### src/rtl/data_mem_ctrl.sv
// Single-port data memory access controller: round-robin arbitration between core and
// loader, one-cycle read return, and a hardware sequencer that zeroes every location.
module data_mem_ctrl #(
  parameter int ADDR_W = 4,
  parameter int DATA_W = 8,
  parameter int DEPTH  = 16
) (
  input  logic              clk_i,
  input  logic              reset_i,
  input  logic              clr_start_i,
  output logic              clr_busy_o,
  input  logic              core_req_i,
  input  logic              core_we_i,
  input  logic [ADDR_W-1:0] core_addr_i,
  input  logic [DATA_W-1:0] core_wdata_i,
  output logic              core_gnt_o,
  output logic              core_rvalid_o,
  output logic [DATA_W-1:0] core_rdata_o,
  input  logic              ldr_req_i,
  input  logic              ldr_we_i,
  input  logic [ADDR_W-1:0] ldr_addr_i,
  input  logic [DATA_W-1:0] ldr_wdata_i,
  output logic              ldr_gnt_o,
  output logic              ldr_rvalid_o,
  output logic [DATA_W-1:0] ldr_rdata_o,
  output logic              mem_we_o,
  output logic [ADDR_W-1:0] mem_addr_o,
  output logic [DATA_W-1:0] mem_wdata_o,
  input  logic [DATA_W-1:0] mem_rdata_i
);

  typedef enum logic {CLEAR, IDLE} state_e;

  localparam logic OWN_CORE = 1'b0;
  localparam logic OWN_LDR  = 1'b1;
  localparam logic [ADDR_W-1:0] LAST_ADDR = ADDR_W'(DEPTH - 1);

  state_e            state_q;
  logic [ADDR_W-1:0] clrCnt_q;
  logic              rrLast_q;
  logic              rdPend_q;
  logic              rdOwner_q;
  logic [DATA_W-1:0] coreHold_q;
  logic [DATA_W-1:0] ldrHold_q;
  logic              coreGnt;
  logic              ldrGnt;
  logic              rdPend_d;

  // Grant and memory port mux are combinational; a pending clr_start blocks grants
  // so the clear never races a fresh access.
  always_comb begin
    coreGnt     = 1'b0;
    ldrGnt      = 1'b0;
    mem_we_o    = 1'b0;
    mem_addr_o  = '0;
    mem_wdata_o = '0;
    if (!reset_i) begin
      if (state_q == CLEAR) begin
        mem_we_o   = 1'b1;
        mem_addr_o = clrCnt_q;
      end else if (!clr_start_i) begin
        if (core_req_i && (!ldr_req_i || rrLast_q == OWN_LDR)) begin
          coreGnt = 1'b1;
        end else if (ldr_req_i) begin
          ldrGnt = 1'b1;
        end
        if (coreGnt) begin
          mem_we_o    = core_we_i;
          mem_addr_o  = core_addr_i;
          mem_wdata_o = core_wdata_i;
        end else if (ldrGnt) begin
          mem_we_o    = ldr_we_i;
          mem_addr_o  = ldr_addr_i;
          mem_wdata_o = ldr_wdata_i;
        end
      end
    end
  end

  assign rdPend_d      = (coreGnt && !core_we_i) || (ldrGnt && !ldr_we_i);
  assign core_gnt_o    = coreGnt;
  assign ldr_gnt_o     = ldrGnt;
  assign clr_busy_o    = reset_i || (state_q == CLEAR);
  assign core_rvalid_o = !reset_i && rdPend_q && (rdOwner_q == OWN_CORE);
  assign ldr_rvalid_o  = !reset_i && rdPend_q && (rdOwner_q == OWN_LDR);
  assign core_rdata_o  = core_rvalid_o ? mem_rdata_i : coreHold_q;
  assign ldr_rdata_o   = ldr_rvalid_o  ? mem_rdata_i : ldrHold_q;

  // Read data is returned straight from memory; each requester keeps its last value
  // while the other one owns the return slot.
  always_ff @(posedge clk_i) begin
    if (reset_i) begin
      state_q    <= CLEAR;
      clrCnt_q   <= '0;
      rrLast_q   <= OWN_LDR;
      rdPend_q   <= 1'b0;
      rdOwner_q  <= OWN_CORE;
      coreHold_q <= '0;
      ldrHold_q  <= '0;
    end else begin
      rdPend_q <= rdPend_d;
      if (core_rvalid_o) coreHold_q <= mem_rdata_i;
      if (ldr_rvalid_o)  ldrHold_q  <= mem_rdata_i;
      if (coreGnt) begin
        rrLast_q  <= OWN_CORE;
        rdOwner_q <= OWN_CORE;
      end else if (ldrGnt) begin
        rrLast_q  <= OWN_LDR;
        rdOwner_q <= OWN_LDR;
      end
      case (state_q)
        CLEAR: begin
          clrCnt_q <= clrCnt_q + ADDR_W'(1);
          if (clrCnt_q == LAST_ADDR) state_q <= IDLE;
        end
        IDLE: begin
          if (clr_start_i) begin
            state_q  <= CLEAR;
            clrCnt_q <= '0;
          end
        end
        default: state_q <= CLEAR;
      endcase
    end
  end

endmodule

### config.mk
export PLATFORM = asap7
export DESIGN_NAME = data_mem_ctrl
export DESIGN_NICKNAME = d
export VERILOG_FILES = /design/src/rtl/data_mem_ctrl.sv
export SDC_FILE = /design/constraint.sdc
export NUM_CORES = 1
export LEC_CHECK = 0
export ABC_CLOCK_PERIOD_IN_PS = 700
export BUFFER_PORTS_ARGS = -buffer_cell BUFx2_ASAP7_75t_R
export CORE_ASPECT_RATIO = 0.7
export CORE_MARGIN = 2
export CORE_UTILIZATION = 54
export CORNER = WC
export CTS_BUF_LIST = BUFx8_ASAP7_75t_R
export DETAILED_ROUTE_END_ITERATION = 8
export PLACE_DENSITY = 0.89
export SYNTH_ARGS = -nofsm -noshare
export SYNTH_HDL_FRONTEND = slang
export SYNTH_SLANG_ARGS = --single-unit
### constraint.sdc
# times in ps, capacitances in fF
create_clock -name clk_i -period 700 [get_ports clk_i]
set_clock_uncertainty 15 [all_clocks]
set_input_delay 70 -clock clk_i [delete_from_list [all_inputs] [get_ports clk_i]]
set_output_delay 70 -clock clk_i [all_outputs]
set_load 5 [all_outputs]
==> impl_metrics.xml, run 1 <==
<?xml version="1.0" encoding="UTF-8"?>
<metrics>
  <group name="outcome">
    <metric name="run_status" unit="">finished, final reports clean</metric>
  </group>
  <group name="synth">
    <metric name="syn_nets" unit="">209</metric>
    <metric name="postSynth.asyncResetShare" unit="%">0</metric>
    <metric name="post-synth-top-count-cell" unit="">DFFHQNx1_ASAP7_75t_R</metric>
    <metric name="post_synth_main_area_contributors" unit="">DFFHQNx1_ASAP7_75t_R 34%, OA21x2_ASAP7_75t_R 9.4%, AO32x1_ASAP7_75t_R 8.4%</metric>
    <metric name="yosys.cell_types.count" unit="">24</metric>
    <metric name="synth_area_per_cell" unit="um^2">0.122</metric>
    <metric name="synth_commonest_cells" unit="">24 x DFFHQNx1_ASAP7_75t_R, 19 x OA21x2_ASAP7_75t_R, 15 x AO32x1_ASAP7_75t_R</metric>
    <metric name="synth_top_flop_cell" unit="">DFFHQNx1_ASAP7_75t_R</metric>
    <metric name="yosysTopAreaCell" unit="">DFFHQNx1_ASAP7_75t_R</metric>
    <metric name="yosys_register_bits" unit="">24</metric>
    <metric name="post_synth_instance_area" unit="um^2">20.7</metric>
    <metric name="syn_inst" unit="">170</metric>
    <metric name="synthDominantCellAreaShare" unit="%">33.8</metric>
    <metric name="count_of_yosys_warnings_during_synthesis" unit="">1</metric>
    <metric name="synth-seq-area-share" unit="%">33.8</metric>
  </group>
  <group name="cells_and_area">
    <metric name="fin_nets" unit="">263</metric>
    <metric name="antennaDiodeCount" unit="">0</metric>
    <metric name="flow.area_growth_from_synthesis" unit="%">23.3</metric>
    <metric name="num-fill-cells" unit="">195</metric>
    <metric name="drive_above_1_share" unit="%">53.8</metric>
  </group>
  <group name="floorplan">
    <metric name="core_region_area" unit="um^2">35.7</metric>
    <metric name="fp.dieW" unit="um">11.4</metric>
    <metric name="ios" unit="">73</metric>
    <metric name="die_area" unit="um^2">105</metric>
    <metric name="std_cell_rows" unit="">18</metric>
    <metric name="floorplan.initialDensity" unit="%">58.1</metric>
    <metric name="vertical_die_dimension" unit="um">9.18</metric>
  </group>
  <group name="sta">
    <metric name="post-route-min-period" unit="ps">539</metric>
    <metric name="worst_slew_pin_slew" unit="ps">221</metric>
    <metric name="max_clock_freq" unit="MHz">1860</metric>
    <metric name="finalCritPeriodShare" unit="%">76.9</metric>
    <metric name="final-hold-violation-count" unit="">0</metric>
    <metric name="rsz0062_at_grt" unit="">no</metric>
    <metric name="final.setup.worst_slack" unit="ps">161</metric>
    <metric name="max_slew_margin" unit="%">31.1</metric>
    <metric name="slew_violations" unit="">0</metric>
    <metric name="timing.final.setup_violations" unit="">0</metric>
    <metric name="tns" unit="ps">0</metric>
  </group>
  <group name="worst_setup_path">
    <metric name="timing.critical_path.arrival" unit="ps">454</metric>
    <metric name="r2r_setup_slack" unit="ps">292</metric>
    <metric name="endpoint_kind" unit="">output pin</metric>
    <metric name="crit_path_top_delay_cell" unit="">OR3x1_ASAP7_75t_R</metric>
    <metric name="critical_path_buf_inv_count" unit="">1</metric>
    <metric name="worstPathCellList" unit="">OR3x1 &gt; NAND2x1 &gt; OA21x2 &gt; BUFx2</metric>
    <metric name="maximum_fanout_count_along_the_critical_path" unit="">17</metric>
    <metric name="rr_startpoint" unit="">rdOwner_q</metric>
    <metric name="crit_type" unit="">flop to output pin</metric>
    <metric name="reg2reg_depth" unit="">4</metric>
    <metric name="rr_endpoint" unit="">ldrHold_q[3]</metric>
    <metric name="timing.critical_path.slowest_cell_delay" unit="ps">135</metric>
    <metric name="required" unit="ps">615</metric>
    <metric name="critPathLaunchType" unit="">flop</metric>
    <metric name="cell_family_with_the_largest_share_of_critical_path_delay" unit="">simple AND/OR/NAND/NOR gates</metric>
  </group>
  <group name="clocking">
    <metric name="hold_bufs_at_cts" unit="">0</metric>
    <metric name="tritoncts.num_buffers" unit="">3</metric>
    <metric name="clk_latency" unit="ps">64</metric>
    <metric name="count_of_buffers_added_by_post_cts_timing_repair_for_setup" unit="">0</metric>
    <metric name="htreeDepth" unit="">1</metric>
    <metric name="clock_pin_slew_reported_for_the_worst_setup_and_hold_paths_after_clock_tree_synthesis" unit="ps">24</metric>
    <metric name="clock_tree.root_cell" unit="">BUFx8_ASAP7_75t_R</metric>
    <metric name="cts_repair_resize_count" unit="">0</metric>
    <metric name="cts_sinks" unit="">24</metric>
    <metric name="clk_path_buf_depth" unit="">2</metric>
    <metric name="cts_tree" unit="">built</metric>
  </group>
  <group name="placed_design">
    <metric name="dpl.hpwl" unit="um">414</metric>
    <metric name="port_buffers" unit="">72</metric>
    <metric name="gp_routability_congestion" unit="">0.562</metric>
    <metric name="dp_slack" unit="ps">231</metric>
  </group>
  <group name="power_and_ir_drop">
    <metric name="power_switching_share" unit="%">20.4</metric>
    <metric name="switchingPower" unit="uW">13.3</metric>
    <metric name="power_leakage" unit="uW">0.384</metric>
    <metric name="power_density" unit="nW/um^2">2550</metric>
    <metric name="p_int" unit="uW">51.6</metric>
    <metric name="clock_power_share" unit="%">37.5</metric>
    <metric name="peak_supply_drop" unit="V">0.00121</metric>
    <metric name="seqPwrFrac" unit="%">50.6</metric>
    <metric name="combPwrFrac" unit="%">11.9</metric>
  </group>
  <group name="grt">
    <metric name="global_routing_usage_summed_across_all_routing_layers" unit="%">5.59</metric>
    <metric name="global_route_wire_length_before_repair" unit="um">777</metric>
    <metric name="grt.overflow.total" unit="">0</metric>
    <metric name="via_count_of_the_first_global_routing_pass" unit="">1561</metric>
    <metric name="grt_start_max_net_pins" unit="">23</metric>
  </group>
  <group name="routing">
    <metric name="wl" unit="um">494</metric>
    <metric name="vias_per_cell" unit="">6.62</metric>
    <metric name="drt_drc_violations_left" unit="">0</metric>
    <metric name="dr.first_iter.drc_count" unit="">41</metric>
    <metric name="wl_per_cell" unit="um">1.91</metric>
    <metric name="ant_nets" unit="">0</metric>
    <metric name="route.vias.total" unit="">1714</metric>
    <metric name="firstDrtPassIters" unit="">2</metric>
  </group>
  <group name="worst_hold_path">
    <metric name="min-delay-path-class" unit="">input port to flop</metric>
    <metric name="holdCritStartpoint" unit="">core_we_i</metric>
    <metric name="worstHoldPathCells" unit="">3</metric>
    <metric name="hold_path_end" unit="">rdPend_q</metric>
  </group>
  <group name="run">
    <metric name="cap_violations" unit="">0</metric>
  </group>
</metrics>
through the flow:
step	hold slack (ps)	area [um^2]	total power, uW	cells	util, %
finish	29.2	25.6	65.2	259	71.7
global route	28.3	25.6	67.0	259	71.7
CTS	28.5	25.6	65.5	259	71.7
detailed placement	78.1	24.9	41.8	255	69.7
global placement	77.4	24.9	41.8	255	69.7
floorplan	72.3	20.7	38.2	170	-
placed cells by master (no fill, tap or decap):
cell | synthesis | final
AO21x1_ASAP7_75t_R | 3 | 3
AND2x4_ASAP7_75t_R | 1 | 1
BUFx8_ASAP7_75t_R | 0 | 4
BUFx2_ASAP7_75t_R | 10 | 72
DFFHQNx1_ASAP7_75t_R | 24 | 24
INVx2_ASAP7_75t_R | 1 | 1
AND3x1_ASAP7_75t_R | 9 | 9
OR2x2_ASAP7_75t_R | 11 | 11
OR3x1_ASAP7_75t_R | 7 | 7
NAND2x1_ASAP7_75t_R | 11 | 11
AND2x2_ASAP7_75t_R | 9 | 9
AOI21x1_ASAP7_75t_R | 3 | 3
OA21x2_ASAP7_75t_R | 19 | 19
NOR2x1_ASAP7_75t_R | 13 | 13
AO22x1_ASAP7_75t_R | 2 | 2
OAI21x1_ASAP7_75t_R | 1 | 1
XNOR2x2_ASAP7_75t_R | 1 | 1
AO221x1_ASAP7_75t_R | 2 | 2
NAND2x2_ASAP7_75t_R | 2 | 2
AO32x1_ASAP7_75t_R | 15 | 15
INVx1_ASAP7_75t_R | 12 | 12
AOI211x1_ASAP7_75t_R | 1 | 1
final cells by class:
cell class                 instances  area (um^2)  area share (%)
clock buffer                       4        0.700            2.74
timing repair buffer              72         5.25            20.5
inverter                          13        0.583            2.28
sequential                        24         7.00            27.4
multi-input combinational        110         11.0            43.0
tap                               36         1.05            4.10
worst max-delay path by stage:
stage                          from         endpoint  slack, ps  depth (start not counted)
final                     rdOwner_q   ldr_rdata_o[6]        161                          4
after global routing      rdOwner_q   ldr_rdata_o[1]        144                          4
after CTS                 rdOwner_q   ldr_rdata_o[6]        160                          4
after detailed placement    reset_i  core_rdata_o[2]        231                          6
after global placement      reset_i  core_rdata_o[4]        232                          6
after floorplan            rrLast_q   mem_wdata_o[0]        286                          7
flip-flops by register name, indices dropped and copies added, names as in the netlist:
name	count
rdOwner_q	1
rrLast_q	1
ldrHold_q	8
coreHold_q	8
state_q	1
rdPend_q	1
clrCnt_q	4
tightest hold or removal path: stages:
cell                delay, ps
BUFx2_ASAP7_75t_R          21
INVx1_ASAP7_75t_R          10
AO32x1_ASAP7_75t_R         28
cells by family after synthesis:
family                    Yosys count  share of synthesized area, %
and+or+nand+nor                    63                          27.4
AOI/OAI and AO/OA                  46                          24.8
buffers and inverters              36                          13.2
DFF                                24                          33.8
xor gates and xnor gates            1                         0.774
per-layer routing:
metal | vias to the layer above | track usage, % | routed length, um
M7 | - | 0 | 0
M2 | 842 | 10.7 | 164
M6 | 0 | 0 | 0
M3 | 132 | 10.1 | 222
M1 | 678 | - | -
M4 | 62 | 2.51 | 40
M5 | 0 | 4.25 | 66
power by group through the flow:
stage               logic, uW  registers (uW)  clock network, uW
finish                   7.77            33.0               24.5
global route             8.10            33.0               25.9
CTS                      7.77            33.0               24.8
detailed placement       7.76            34.1                  0
global placement         7.71            34.1                  0
floorplan                4.22            34.0                  0
(Power assumes the default switching activity.)
==> inputs of run 2 (changes only) <==
==> config.mk (replaced) <==
export PLATFORM = asap7
export DESIGN_NAME = data_mem_ctrl
export DESIGN_NICKNAME = d
export VERILOG_FILES = /design/src/rtl/data_mem_ctrl.sv
export SDC_FILE = /design/constraint.sdc
export NUM_CORES = 1
export LEC_CHECK = 0
export ABC_CLOCK_PERIOD_IN_PS = 520
export BUFFER_PORTS_ARGS = -buffer_cell BUFx2_ASAP7_75t_R
export CORE_ASPECT_RATIO = 0.7
export CORE_MARGIN = 2
export CORE_UTILIZATION = 50
export CORNER = WC
export CTS_BUF_LIST = BUFx8_ASAP7_75t_R
export DETAILED_ROUTE_END_ITERATION = 8
export PLACE_DENSITY = 0.84
export SYNTH_ARGS = -nofsm -noshare
export SYNTH_HDL_FRONTEND = slang
export SYNTH_SLANG_ARGS = --single-unit
==> constraint.sdc (replaced) <==
# times in ps, capacitances in fF
create_clock -name clk_i -period 520 [get_ports clk_i]
set_clock_uncertainty 15 [all_clocks]
set_input_delay 52 -clock clk_i [delete_from_list [all_inputs] [get_ports clk_i]]
set_output_delay 52 -clock clk_i [all_outputs]
set_load 5 [all_outputs]
==> run 2 against run 1 <==
Via count is 0.88% higher. Sequential share of layout area is 0.11 points lower. Final cell count rose by 1.5%. Sequential power up 35%. Hold slack worse by 18 ps. Final area grew 0.40%. First-iteration DRC count rose by 56%. Wire length increased by 1.2%. Count of clock-buffer cells in the layout shrank 1. Total power grew 26%. Non-clock buffer count up 3.
==> impl_metrics.xml, run 2 (synthesis gave the netlist of run 1 again) <==
<?xml version="1.0" encoding="UTF-8"?>
<metrics>
  <group name="clocking">
    <metric name="cts_sinks" unit="">24</metric>
    <metric name="tritoncts.num_buffers" unit="">3</metric>
    <metric name="clock_tree.root_cell" unit="">BUFx8_ASAP7_75t_R</metric>
    <metric name="clock_pin_slew_reported_for_the_worst_setup_and_hold_paths_after_clock_tree_synthesis" unit="ps">24</metric>
    <metric name="hold_bufs_at_cts" unit="">0</metric>
    <metric name="clk_path_buf_depth" unit="">2</metric>
    <metric name="cts_repair_resize_count" unit="">0</metric>
    <metric name="htreeDepth" unit="">1</metric>
    <metric name="clk_latency" unit="ps">64</metric>
    <metric name="count_of_buffers_added_by_post_cts_timing_repair_for_setup" unit="">0</metric>
    <metric name="cts_tree" unit="">built</metric>
  </group>
  <group name="routing">
    <metric name="m2Wirelength" unit="um">157</metric>
    <metric name="route.vias.total" unit="">1729</metric>
    <metric name="ant_nets" unit="">0</metric>
    <metric name="vias_per_cell" unit="">6.57</metric>
    <metric name="wl_per_cell" unit="um">1.90</metric>
    <metric name="dr.first_iter.drc_count" unit="">64</metric>
    <metric name="firstDrtPassIters" unit="">4</metric>
    <metric name="m3_wl_post_dr" unit="um">246</metric>
    <metric name="drt_drc_violations_left" unit="">0</metric>
    <metric name="detailroute.wirelength.m4" unit="um">39</metric>
    <metric name="wl" unit="um">500</metric>
  </group>
  <group name="worst_setup_path">
    <metric name="endpoint_kind" unit="">output pin</metric>
    <metric name="crit_path_top_delay_cell" unit="">DFFHQNx1_ASAP7_75t_R</metric>
    <metric name="maximum_fanout_count_along_the_critical_path" unit="">11</metric>
    <metric name="worstPathCellList" unit="">NAND2x2 &gt; NAND2x2 &gt; OR3x1 &gt; INVx2 &gt; AO32x1 &gt; BUFx2</metric>
    <metric name="critPathLaunchType" unit="">flop</metric>
    <metric name="required" unit="ps">453</metric>
    <metric name="crit_top_cell" unit="">NAND2x2_ASAP7_75t_R</metric>
    <metric name="timing.critical_path.arrival" unit="ps">416</metric>
    <metric name="timing.critical_path.slowest_cell_delay" unit="ps">102</metric>
    <metric name="crit_type" unit="">flop to output pin</metric>
  </group>
  <group name="cells_and_area">
    <metric name="drive_above_1_share" unit="%">54.2</metric>
    <metric name="fin_nets" unit="">266</metric>
    <metric name="utilization_of_the_core_after_routing" unit="%">65.7</metric>
    <metric name="antennaDiodeCount" unit="">0</metric>
    <metric name="layout.cells.most_common" unit="">BUFx2_ASAP7_75t_R</metric>
    <metric name="flow.area_growth_from_synthesis" unit="%">23.8</metric>
    <metric name="most-common-layout-cells" unit="">75 x BUFx2_ASAP7_75t_R, 24 x DFFHQNx1_ASAP7_75t_R, 19 x OA21x2_ASAP7_75t_R</metric>
    <metric name="reg.largest.list" unit="">coreHold_q: 8 flops, ldrHold_q: 8 flops, clrCnt_q: 4 flops</metric>
    <metric name="num-fill-cells" unit="">224</metric>
    <metric name="final_cells" unit="">263</metric>
  </group>
  <group name="sta">
    <metric name="rsz0062_at_grt" unit="">no</metric>
    <metric name="max_slew_margin" unit="%">32.1</metric>
    <metric name="slew_violations" unit="">0</metric>
    <metric name="tns" unit="ps">0</metric>
    <metric name="post-route-min-period" unit="ps">483</metric>
    <metric name="worst_slew_pin_slew" unit="ps">217</metric>
    <metric name="finalCritPeriodShare" unit="%">93.0</metric>
    <metric name="timing.final.setup_violations" unit="">0</metric>
    <metric name="whs" unit="ps">10.7</metric>
    <metric name="final-hold-violation-count" unit="">0</metric>
    <metric name="max_clock_freq" unit="MHz">2070</metric>
  </group>
  <group name="grt">
    <metric name="global_route_wire_length_before_repair" unit="um">776</metric>
    <metric name="via_count_of_the_first_global_routing_pass" unit="">1628</metric>
    <metric name="grt_start_max_net_pins" unit="">20</metric>
    <metric name="global_routing_usage_summed_across_all_routing_layers" unit="%">5.36</metric>
    <metric name="grt.overflow.total" unit="">0</metric>
  </group>
  <group name="power_and_ir_drop">
    <metric name="finalPower" unit="uW">82.4</metric>
    <metric name="power_leakage" unit="uW">0.384</metric>
    <metric name="power_density" unit="nW/um^2">3210</metric>
    <metric name="peak_supply_drop" unit="V">0.00136</metric>
  </group>
  <group name="placed_design">
    <metric name="numPlacedInstances" unit="">260</metric>
    <metric name="dpl.hpwl" unit="um">426</metric>
    <metric name="port_buffers" unit="">72</metric>
    <metric name="gp_routability_congestion" unit="">0.553</metric>
  </group>
  <group name="floorplan">
    <metric name="vertical_die_dimension" unit="um">9.39</metric>
    <metric name="fp.dieW" unit="um">11.7</metric>
    <metric name="ios" unit="">73</metric>
    <metric name="core_region_area" unit="um^2">39.1</metric>
    <metric name="floorplan.initialDensity" unit="%">53.1</metric>
    <metric name="std_cell_rows" unit="">19</metric>
    <metric name="die_area" unit="um^2">110</metric>
  </group>
  <group name="outcome">
    <metric name="run_status" unit="">finished, final reports clean</metric>
  </group>
  <group name="run">
    <metric name="cap_violations" unit="">0</metric>
  </group>
  <group name="worst_hold_path">
    <metric name="min-delay-path-class" unit="">input port to flop</metric>
  </group>
</metrics>
## run 2: changes by cell type in the layout (fill, tap and decap cells not counted)
cell / before / now
BUFx2_ASAP7_75t_R: 72 / 75
BUFx8_ASAP7_75t_R: 4 / 3
## run 2: layout make-up
cell class / instances / area (um^2) / area share (%)
tap: 38 / 1.11 / 4.32
multi-input combinational: 110 / 11.0 / 42.8
clock buffer: 3 / 0.525 / 2.04
timing repair buffer: 75 / 5.47 / 21.3
inverter: 13 / 0.583 / 2.27
sequential: 24 / 7.00 / 27.3
## run 2: critical path: cells and delay by family (launching register included)
| kind | cells | cell delay (ps) |
|---|---|---|
| AND/OR/NAND/NOR | 3 | 121 |
| buffers and inverters | 2 | 81 |
| flip-flops | 1 | 102 |
| AO/OA/AOI/OAI | 1 | 47 |
## run 2: power breakdown
part	internal (uW)	switching (uW)	leakage, uW
clock	15.4	12.1	0.00990
sequential	43.7	0.651	0.0617
combinational	5.42	4.75	0.313
## run 2: path summary, 6_finish.rpt
kind,slack [ps],endpoint,depth (start not counted),startpoint
hold reg to reg,76,clrCnt_q[2],1,clrCnt_q[2]
setup / recovery,37,mem_wdata_o[7],6,rrLast_q
setup reg to reg,168,ldrHold_q[7],4,rdPend_q
hold / removal,11,rdPend_q,3,core_we_i
## run 2: metal layers
| metal | global-route usage (%) | share of wire (%) | vias up |
|---|---|---|---|
| M1 | - | - | 683 |
| M2 | 9.94 | 31 | 859 |
| M3 | 10.9 | 49 | 125 |
| M4 | 2.15 | 7.8 | 62 |
| M5 | 3.25 | 11 | 0 |
| M6 | 0 | 0 | 0 |
| M7 | 0 | 0 | - |
## run 2: stage by stage
stage | setup WS (ps) | instance area (um^2)
floorplan | 124 | 20.7
detailed placement | 91.1 | 25.2
global route | 22.8 | 25.7
global placement | 96.3 | 25.2
CTS | 37.1 | 25.7
finish | 36.6 | 25.7
==> inputs of run 3 (changes only) <==
--- a/config.mk
+++ b/config.mk
@@ -14,6 +14,7 @@
 export CTS_BUF_LIST = BUFx8_ASAP7_75t_R
 export DETAILED_ROUTE_END_ITERATION = 8
 export PLACE_DENSITY = 0.84
+export REMOVE_ABC_BUFFERS = 1
 export SYNTH_ARGS = -nofsm -noshare
 export SYNTH_HDL_FRONTEND = slang
 export SYNTH_SLANG_ARGS = --single-unit
==> run 3 against run 2 <==
Global-route usage rose by 0.38 points. Critical path depth did not move. Wire length rose by 5.0%. Critical path type unchanged. Die area did not move. Hold slack got worse by 2.5 ps. First-iteration DRC count fell by 19%. Clock power rose by 9.5%. Combinational power barely moved.
==> impl_metrics.xml, run 3 (synthesis gave the netlist of run 1 again) <==
<?xml version="1.0" encoding="UTF-8"?>
<metrics>
  <group name="routing">
    <metric name="wl" unit="um">525</metric>
    <metric name="m3_wl_post_dr" unit="um">236</metric>
    <metric name="firstDrtPassIters" unit="">4</metric>
    <metric name="m2Wirelength" unit="um">172</metric>
    <metric name="drt_drc_violations_left" unit="">0</metric>
    <metric name="ant_nets" unit="">0</metric>
    <metric name="route.vias.total" unit="">1710</metric>
    <metric name="top_layer" unit="">M5</metric>
    <metric name="vias_per_cell" unit="">6.45</metric>
    <metric name="wl_per_cell" unit="um">1.98</metric>
    <metric name="dr.first_iter.drc_count" unit="">52</metric>
    <metric name="detailroute.wirelength.m4" unit="um">59</metric>
  </group>
  <group name="floorplan">
    <metric name="vertical_die_dimension" unit="um">9.39</metric>
    <metric name="floorplan.initialDensity" unit="%">53.1</metric>
    <metric name="fp.dieW" unit="um">11.7</metric>
    <metric name="ios" unit="">73</metric>
    <metric name="core_region_area" unit="um^2">39.1</metric>
    <metric name="die_area" unit="um^2">110</metric>
    <metric name="std_cell_rows" unit="">19</metric>
  </group>
  <group name="worst_setup_path">
    <metric name="required" unit="ps">453</metric>
    <metric name="crit_top_cell" unit="">NAND2x2_ASAP7_75t_R</metric>
    <metric name="timing.critical_path.slowest_cell_delay" unit="ps">107</metric>
    <metric name="crit_type" unit="">flop to output pin</metric>
    <metric name="rr_startpoint" unit="">rdPend_q</metric>
    <metric name="critical_path.endpoint" unit="">mem_wdata_o[6]</metric>
    <metric name="rr_endpoint" unit="">ldrHold_q[5]</metric>
    <metric name="critPathLaunchType" unit="">flop</metric>
    <metric name="crit_path_top_delay_cell" unit="">DFFHQNx1_ASAP7_75t_R</metric>
    <metric name="reg2reg_depth" unit="">4</metric>
    <metric name="r2r_setup_slack" unit="ps">166</metric>
    <metric name="maximum_fanout_count_along_the_critical_path" unit="">11</metric>
    <metric name="crit_start" unit="">rrLast_q</metric>
    <metric name="worstPathCellList" unit="">NAND2x2 &gt; NAND2x2 &gt; OR3x1 &gt; INVx2 &gt; AO32x1 &gt; BUFx2</metric>
    <metric name="timing.critical_path.arrival" unit="ps">431</metric>
    <metric name="endpoint_kind" unit="">output pin</metric>
  </group>
  <group name="sta">
    <metric name="worst_slew_pin_slew" unit="ps">215</metric>
    <metric name="final-hold-violation-count" unit="">0</metric>
    <metric name="max_clock_freq" unit="MHz">2010</metric>
    <metric name="max_slew_margin" unit="%">33.0</metric>
    <metric name="timing.final.setup_violations" unit="">0</metric>
    <metric name="tns" unit="ps">0</metric>
    <metric name="slew_violations" unit="">0</metric>
    <metric name="post-route-min-period" unit="ps">498</metric>
    <metric name="rsz0062_at_grt" unit="">no</metric>
    <metric name="final.setup.worst_slack" unit="ps">21.7</metric>
    <metric name="finalCritPeriodShare" unit="%">95.8</metric>
  </group>
  <group name="placed_design">
    <metric name="dpl.hpwl" unit="um">439</metric>
    <metric name="port_buffers" unit="">72</metric>
    <metric name="gp_routability_congestion" unit="">0.522</metric>
    <metric name="dp_slack" unit="ps">95.7</metric>
  </group>
  <group name="cells_and_area">
    <metric name="most-common-layout-cells" unit="">76 x BUFx2_ASAP7_75t_R, 24 x DFFHQNx1_ASAP7_75t_R, 19 x OA21x2_ASAP7_75t_R</metric>
    <metric name="flow.area_growth_from_synthesis" unit="%">24.5</metric>
    <metric name="layout.cells.most_common" unit="">BUFx2_ASAP7_75t_R</metric>
    <metric name="antennaDiodeCount" unit="">0</metric>
    <metric name="reg.largest.list" unit="">coreHold_q: 8 flops, ldrHold_q: 8 flops, clrCnt_q: 4 flops</metric>
    <metric name="drive_above_1_share" unit="%">54.6</metric>
    <metric name="fin_nets" unit="">267</metric>
  </group>
  <group name="clocking">
    <metric name="count_of_buffers_added_by_post_cts_timing_repair_for_setup" unit="">0</metric>
    <metric name="cts_repair_resize_count" unit="">0</metric>
    <metric name="hold_bufs_at_cts" unit="">0</metric>
    <metric name="clock_tree.root_cell" unit="">BUFx8_ASAP7_75t_R</metric>
    <metric name="clk_path_buf_depth" unit="">2</metric>
    <metric name="clock_pin_slew_reported_for_the_worst_setup_and_hold_paths_after_clock_tree_synthesis" unit="ps">26</metric>
    <metric name="clk_latency" unit="ps">65</metric>
    <metric name="htreeDepth" unit="">1</metric>
    <metric name="cts_sinks" unit="">24</metric>
    <metric name="cts_tree" unit="">built</metric>
    <metric name="tritoncts.num_buffers" unit="">3</metric>
  </group>
  <group name="grt">
    <metric name="global_routing_usage_summed_across_all_routing_layers" unit="%">5.74</metric>
    <metric name="via_count_of_the_first_global_routing_pass" unit="">1685</metric>
    <metric name="global_route_wire_length_before_repair" unit="um">821</metric>
    <metric name="grt_start_max_net_pins" unit="">19</metric>
    <metric name="grt.overflow.total" unit="">0</metric>
  </group>
  <group name="run">
    <metric name="cap_violations" unit="">0</metric>
  </group>
  <group name="power_and_ir_drop">
    <metric name="power_leakage" unit="uW">0.388</metric>
    <metric name="peak_supply_drop" unit="V">0.00168</metric>
    <metric name="power_density" unit="nW/um^2">3290</metric>
  </group>
  <group name="outcome">
    <metric name="run_status" unit="">finished, final reports clean</metric>
  </group>
  <group name="worst_hold_path">
    <metric name="min-delay-path-class" unit="">input port to flop</metric>
  </group>
</metrics>
## run 3: cell count changes in the layout (fill, tap and decap cells not counted), sizes merged
cell / delta
INV: +1
BUF: +1
## run 3: per-layer routing
layer  global-route usage [%]  up-vias
M1                          -      686
M2                       11.3      833
M3                       10.7      130
M4                       2.91       61
M5                       3.29        0
M6                          0        0
M7                          0        -
## run 3: cell type report
class,instances,area [um^2]
repair buffers,76,5.54
fillers,239,13.2
well taps,38,1.11
multi-input cells,110,11.0
inverters,13,0.583
flip-flops and latches,24,7.00
clock buffers,3,0.525
clock inverters,1,0.0729
## run 3: how the worst min path moves through the flow
stage	start	end	slack, ps	cells past startpoint
after CTS	core_we_i	rdPend_q	8	3
after global routing	core_we_i	rdPend_q	8	3
after detailed placement	clrCnt_q[2]	clrCnt_q[2]	78	1
final	core_we_i	rdPend_q	8	3
after global placement	clrCnt_q[2]	clrCnt_q[2]	78	1
after floorplan	reset_i	clrCnt_q[0]	28	1
## run 3: metrics by stage
stage / utilization [%] / hold WS (ps) / area [um^2] / total power (uW) / instances
after floorplan: - / 28.3 / 18.6 / 50.4 / 147
after global placement: 64.6 / 77.9 / 25.2 / 56.2 / 261
after detailed placement: 64.6 / 77.9 / 25.2 / 56.3 / 261
after CTS: 66.1 / 8.31 / 25.8 / 84.9 / 265
after global routing: 66.1 / 8.39 / 25.8 / 86.7 / 265
final: 66.1 / 8.15 / 25.8 / 84.9 / 265
## run 3: critical path, delay by kind of cell (launching register included)
kind	cells	cell delay [ps]
AND/OR/NAND/NOR	3	126
flip-flops	1	107
buffers and inverters	2	81
AO/OA/AOI/OAI	1	49
## run 3: report_power, final
group / switching [uW] / internal, uW
sequential: 0.643 / 43.6
clock: 14.0 / 16.0
combinational: 4.73 / 5.42
